## src/rtl/vfifo_fwft_rd_ctrl.sv

```systemverilog
// Read-side controller for a single-clock FIFO built on a dual-port RAM whose
// read port registers the address. Issues RAM reads ahead of the consumer and
// presents the returned words as a first-word-fall-through valid/ready stream
// through a 2-entry output buffer. The committed read pointer advances only
// when a word is actually latched, so the writer never reuses a slot early.
module vfifo_fwft_rd_ctrl #(
    parameter int DATA_WIDTH = 8,
    parameter int ADDR_WIDTH = 4
) (
    input  logic                  clk,
    input  logic                  rst,
    input  logic [ADDR_WIDTH:0]   wptr,
    output logic [ADDR_WIDTH-1:0] adr_b,
    input  logic [DATA_WIDTH-1:0] ram_q,
    output logic [ADDR_WIDTH:0]   rptr,
    output logic [ADDR_WIDTH:0]   count,
    output logic [DATA_WIDTH-1:0] dout,
    output logic                  valid,
    input  logic                  ready
);

    localparam logic [ADDR_WIDTH:0] PTR_ONE = {{ADDR_WIDTH{1'b0}}, 1'b1};

    // Pointers: iptr runs ahead (reads issued), rptr trails (words captured).
    logic [ADDR_WIDTH:0]   iptr_q;
    logic [ADDR_WIDTH:0]   rptr_q;
    logic                  inflight_q;

    // Output buffer: head_q is the oldest entry and drives dout directly.
    logic [1:0]            buf_cnt_q;
    logic [DATA_WIDTH-1:0] head_q;
    logic [DATA_WIDTH-1:0] tail_q;
    logic                  valid_q;

    logic                  pop;
    logic                  capture;
    logic                  issue;
    logic [2:0]            occ_after_pop;

    logic [1:0]            buf_cnt_d;
    logic [DATA_WIDTH-1:0] head_d;
    logic [DATA_WIDTH-1:0] tail_d;

    assign pop     = valid_q & ready;
    assign capture = inflight_q;

    assign adr_b = iptr_q[ADDR_WIDTH-1:0];
    assign rptr  = rptr_q;
    assign count = wptr - rptr_q;
    assign dout  = head_q;
    assign valid = valid_q;

    // Issue a read when data is available and the buffer plus the word in
    // flight, after this cycle's pop, still leaves room for one more.
    always_comb begin
        occ_after_pop = {1'b0, buf_cnt_q} + {2'b00, inflight_q} - {2'b00, pop};
        issue         = (iptr_q != wptr) && (occ_after_pop < 3'd2);
    end

    // Next buffer contents for every capture/pop combination, keeping FIFO order.
    always_comb begin
        // NOTE: every output gets a default first so no path can infer a latch.
        buf_cnt_d = buf_cnt_q;
        head_d    = head_q;
        tail_d    = tail_q;
        unique case ({capture, pop})
            2'b10: begin
                if (buf_cnt_q == 2'd0) head_d = ram_q;
                else                   tail_d = ram_q;
                buf_cnt_d = buf_cnt_q + 2'd1;
            end
            2'b01: begin
                head_d    = tail_q;
                buf_cnt_d = buf_cnt_q - 2'd1;
            end
            2'b11: begin
                if (buf_cnt_q == 2'd1) begin
                    head_d = ram_q;
                end else begin
                    head_d = tail_q;
                    tail_d = ram_q;
                end
            end
            default: ;
        endcase
    end

    // State registers; a synchronous reset also discards any in-flight read.
    always_ff @(posedge clk) begin
        // NOTE: sequential state uses non-blocking assignments so every
        // register samples pre-edge values regardless of statement order.
        if (rst) begin
            iptr_q     <= '0;
            rptr_q     <= '0;
            inflight_q <= 1'b0;
            buf_cnt_q  <= 2'd0;
            // NOTE: the two buffer words are plain registers, not RAM, so they
            // are cleared here to make dout read 0 out of reset.
            head_q     <= '0;
            tail_q     <= '0;
            valid_q    <= 1'b0;
        end else begin
            if (issue)   iptr_q <= iptr_q + PTR_ONE;
            if (capture) rptr_q <= rptr_q + PTR_ONE;
            inflight_q <= issue;
            buf_cnt_q  <= buf_cnt_d;
            head_q     <= head_d;
            tail_q     <= tail_d;
            valid_q    <= (buf_cnt_d != 2'd0);
        end
    end

endmodule

```

## config.mk

```make
export PLATFORM = ihp-sg13g2
export DESIGN_NAME = vfifo_fwft_rd_ctrl
export DESIGN_NICKNAME = d
export VERILOG_FILES = /design/src/rtl/vfifo_fwft_rd_ctrl.sv
export SDC_FILE = /design/constraint.sdc
export NUM_CORES = 1
export LEC_CHECK = 0
export ABC_AREA = 0
export BUFFER_PORTS_ARGS = -buffer_cell sg13g2_buf_2
export CORE_MARGIN = 18
export CORE_UTILIZATION = 50
export CTS_CLUSTER_SIZE = 5
export DETAILED_ROUTE_END_ITERATION = 6
export PLACE_DENSITY = 0.75
export SYNTH_ARGS = -nofsm -noshare
export SYNTH_HDL_FRONTEND = slang
export SYNTH_SLANG_ARGS = --single-unit
```

## constraint.sdc

```tcl
create_clock -name clk -period 1.6 [get_ports clk]
set_input_delay 0.08 -clock clk [delete_from_list [all_inputs] [get_ports clk]]
set_output_delay 0.08 -clock clk [all_outputs]
set_load 0.1 [all_outputs]
```

Word-level counts from Yosys, hierarchy flattened --
Index checks and enable logic that the tools add are counted. W data, S select, Z words.
Word-level totals: flip-flop bits (word level) 30, input bits 16, output and inout port bits 23, logic and storage cells 38
Operators by class: add/sub/neg operators 7, order comparisons 1, eq/ne operators 8, muxes and demuxes 7, bitwise logic cells 1, reduce and logical (&&, ||, !) cells 7
Operators by type and width (number):
- $mux W8 | 4
- $pmux W8 S3 | 1
- $pmux W8 S2 | 1
- $add A5 B1 Y5 const B | 2
- $ne A2 B2 Y1 const B | 3
- $ne A5 B5 Y1 | 1
- $sub A5 B5 Y5 | 1
- $eq A2 B1 Y1 const B | 2
- $eq A2 B2 Y1 const B | 2
- $pmux W2 S2 | 1
- $reduce_bool A2 Y1 | 2
- $add A2 B1 Y3 | 1
- $lt A3 B2 Y1 const B | 1
- $reduce_and A3 Y1 | 1
- $reduce_bool A3 Y1 | 1
- $sub A3 B1 Y3 | 1
- $add A2 B1 Y2 const B | 1
- $logic_not A2 Y1 | 1
- $reduce_and A2 Y1 | 1
- $sub A2 B1 Y2 const B | 1
- $and A1 B1 Y1 | 1
- $logic_and A1 B1 Y1 | 1

Depth between registers and ports, before layout --
word-level depth 4, depth in mapped cells 7, gate-level depth less buffers 5

Worst setup path before layout --
Ideal clock, no wire load.
path kind flip-flop to output port, start point register rptr_q[0] (netlist: rptr[0]), end point output count[4], arrival time 1.719 ns, setup slack -0.199 ns, cell stages (with the launch flop) 6, buffers on the path 0, path through dfrbpq_1 nor2b_1 a21oi_1 o21ai_1 mux2_1 nand3_1
Between the ends: longest elaborated chain between the ends 1
RTL lines:
- from (decl) | RTL line 26 | logic [ADDR_WIDTH:0] rptr_q;
- from (signal assigned) | RTL line 104 | if (capture) rptr_q <= rptr_q + PTR_ONE;
- $sub A5 B5 Y5 | RTL line 49 | assign count = wptr - rptr_q;
- to (decl) | RTL line 16 | output logic [ADDR_WIDTH:0] count,
Every way passes these cells.

Worst setup path after layout --
Same ends and word-level chain as after synthesis.

==> results.json <==
{
  "outcome": "completed",
  "number_of_setup_buffers_added_after_cts": 0,
  "first_pass_grt_wire_length_mm": 7.812,
  "synthSimpleGateAreaFrac_pct": 22.17,
  "clock_path_buffers": 2,
  "cts_tree": "built",
  "hold_class": "in -> reg",
  "core_region_area_mm2": 0.005879,
  "netlist_cell_types": 23,
  "yosys-mux-area-fraction_pct": 7.665,
  "final.period_utilization_pct": 84.12,
  "grt_start_max_net_pins": 9,
  "synth_sequential_area_ratio_pct": 47.76,
  "cp-start-kind": "flip-flop",
  "nets": 283,
  "clock.fmax_mhz": 743.0,
  "finalWirelength_mm": 5.001,
  "final_period_minus_worst_setup_slack_ps": 1346,
  "final.setup_skew_ps": 5.336,
  "clockRootBuffer": "sg13g2_buf_4",
  "detailroute.via_count": 1300,
  "slew_viol_final": 0,
  "drv_fanout": 0,
  "timing.critical_path.arrival_ps": 1270,
  "yosysWarnings": 1,
  "ant_nets": 0,
  "syn_area_per_cell_um2": 15.86,
  "floorplan.initialDensity_pct": 52.35,
  "post_drt_wl_per_cell_um": 18.39,
  "rr_worst_depth": 6,
  "synth_largest_type_area_fraction_pct": 47.76,
  "final_cell_mix": "38 x sg13g2_buf_2, 30 x sg13g2_nor2_1, 30 x sg13g2_tiehi",
  "grt_antenna_before_repair": 0,
  "cts.htree.levels": 3,
  "max_cap_violations": 0,
  "report.final.hold_viol_count": 0,
  "detail_route.first_pass.iterations": 4,
  "leakage_power_nw": 146.0,
  "finish.instance_area_mm2": 0.003778,
  "tritoncts.num_buffers": 9,
  "antenna_cells": 0,
  "yosysTopAreaCell": "sg13g2_dfrbpq_1",
  "drc": 0,
  "setup_viol_count_final": 0,
  "layout.cells.most_common": "sg13g2_buf_2",
  "post_cts_hold_buffer_count": 0,
  "placedInstanceArea_mm2": 0.003600,
  "place_congestion": 0.4644,
  "cp_data_required_time_ps": 1520,
  "num_io_pins": 39,
  "grt_setup_unrepaired": "false",
  "grt_pass1_vias": 1353,
  "timing.max_slew.rel_slack_pct": 86.77,
  "synth.cell_area_mm2": 0.003077,
  "synthTopCellsByArea": "sg13g2_dfrbpq_1 48%, sg13g2_mux2_1 7.7%, sg13g2_nor2_1 7.1%",
  "reg2reg_setup_slack_ps": 390,
  "post_synth_xor_area_fraction_pct": 9.906,
  "worst-slew-pin-transition_ps": 331.8,
  "power.density_cell_area_mw_per_mm2": 873.2,
  "drt_first_iter_violations": 56,
  "post_synth_inst_count": 194,
  "chipWidth_um": 114.5,
  "clkTransAtPathRegs_ps": 40,
  "dp.final_hpwl_mm": 3.965,
  "globalRouteTotalUtil_pct": 5.664,
  "filler_cell_count": 328,
  "whs_path_depth": 2,
  "synth_comb_area_leader": "simple AND/OR/NAND/NOR gates",
  "worst_setup_path_end_kind": "primary output",
  "insertion_delay_ps": 220,
  "syn2layout_area_growth_pct": 22.76,
  "power.ir.vdd_worst_v": 0.004579,
  "criticalPathCategory": "reg -> out",
  "design.die.area_mm2": 0.01310,
  "grt_remaining_overflow": 0,
  "route.detailed.vias_per_inst": 4.779,
  "critPathMaxFanout": 6,
  "die_height_um": 114.5,
  "nWellTaps": 0,
  "ys_ff_latch": 30,
  "post_route_cells_drive_above_1_share_pct": 19.12,
  "setup-tns-final_ps": 0,
  "layoutNonFillerInstCount": 272,
  "cts_sinks": 30,
  "number_of_core_rows": 20,
  "area_fraction_in_compound_gates_after_synthesis_pct": 7.665,
  "io_buffers": 38,
  "placedCellCount": 256,
  "cts-resized-gates": 0
}
kinds of logic after synthesis:
| family | count (synthesis) |
|---|---|
| AOI/OAI and AO/OA | 23 |
| and+or+nand+nor | 85 |
| xor gates and xnor gates | 21 |
| other | 1 |
| buffers and inverters | 21 |
| muxes | 13 |
| DFF | 30 |
synthesized netlist by cell type (all sizes together):
| cell | count |
|---|---|
| nor2b | 8 |
| xnor2 | 12 |
| nand4 | 1 |
| nand3b | 1 |
| nand2b | 3 |
| nand2 | 24 |
| o21ai | 3 |
| nor2 | 30 |
| mux2 | 13 |
| and2 | 2 |
| xor2 | 9 |
| nor3 | 9 |
| or2 | 2 |
| buf | 12 |
| nand3 | 5 |
| tiehi | 1 |
| a21o | 6 |
| a21oi | 13 |
| a221oi | 1 |
| dfrbpq | 30 |
| inv | 9 |
registers in the layout, indices dropped and copies added (netlist names):
signal     flops
tail_q         8
buf_cnt_q      2
dout           8
rptr           5
valid          1
iptr_q         5
capture        1
where the power goes:
| part | total [mW] | switching [mW] | internal [mW] |
|---|---|---|---|
| combinational | 1.43 | 1.03 | 0.401 |
| sequential | 1.44 | 0.112 | 1.33 |
| clock | 0.432 | 0.188 | 0.244 |
final cells by class:
type	instances	area, um2	area share (%)
clock inverters	2	10.89	0.2882
clock buffers	14	166.9	4.419
flip-flops and latches	30	1475	39.05
repair buffers	45	395.5	10.47
inverters	9	48.99	1.297
multi-input cells	142	1462	38.71
tie cells	30	217.7	5.764
final timing paths:
kind                          startpoint                     end
setup / recovery    rptr[0]$_SDFFE_PP0P_                count[4]
hold / removal                       rst    rptr[0]$_SDFFE_PP0P_
setup reg to reg        valid$_SDFF_PP0_  iptr_q[2]$_SDFFE_PP0P_
hold reg to reg   tail_q[7]$_SDFFE_PP0P_  tail_q[7]$_SDFFE_PP0P_
through the flow:
stage               hold slack, ps  worst slack, ps  power (mW)  util (%)
floorplan                    185.8            18.22       2.631         -
global placement             243.7            456.7       2.872     61.23
detailed placement           243.9            423.7       2.887     61.23
CTS                          11.34            241.2       3.330     64.26
global route                 9.092            118.6       3.474     64.26
finish                       15.21            254.0       3.298     64.26
worst max-delay path, cell delays in order (launching register included):
cell,delay [ps]
sg13g2_dfrbpq_2,220
sg13g2_nor2b_2,140
sg13g2_a21oi_1,100
sg13g2_o21ai_1,140
sg13g2_mux2_1,190
sg13g2_nand3_1,40
sg13g2_buf_2,210
per-layer routing:
layer,track usage [%],vias up,wire [um]
Metal5,0,-,0
Metal3,8.440,4,2147
Metal4,0,0,15
Metal1,-,773,-
Metal2,15.00,523,2838
No activity file was read; power rests on OpenSTA's default activity.
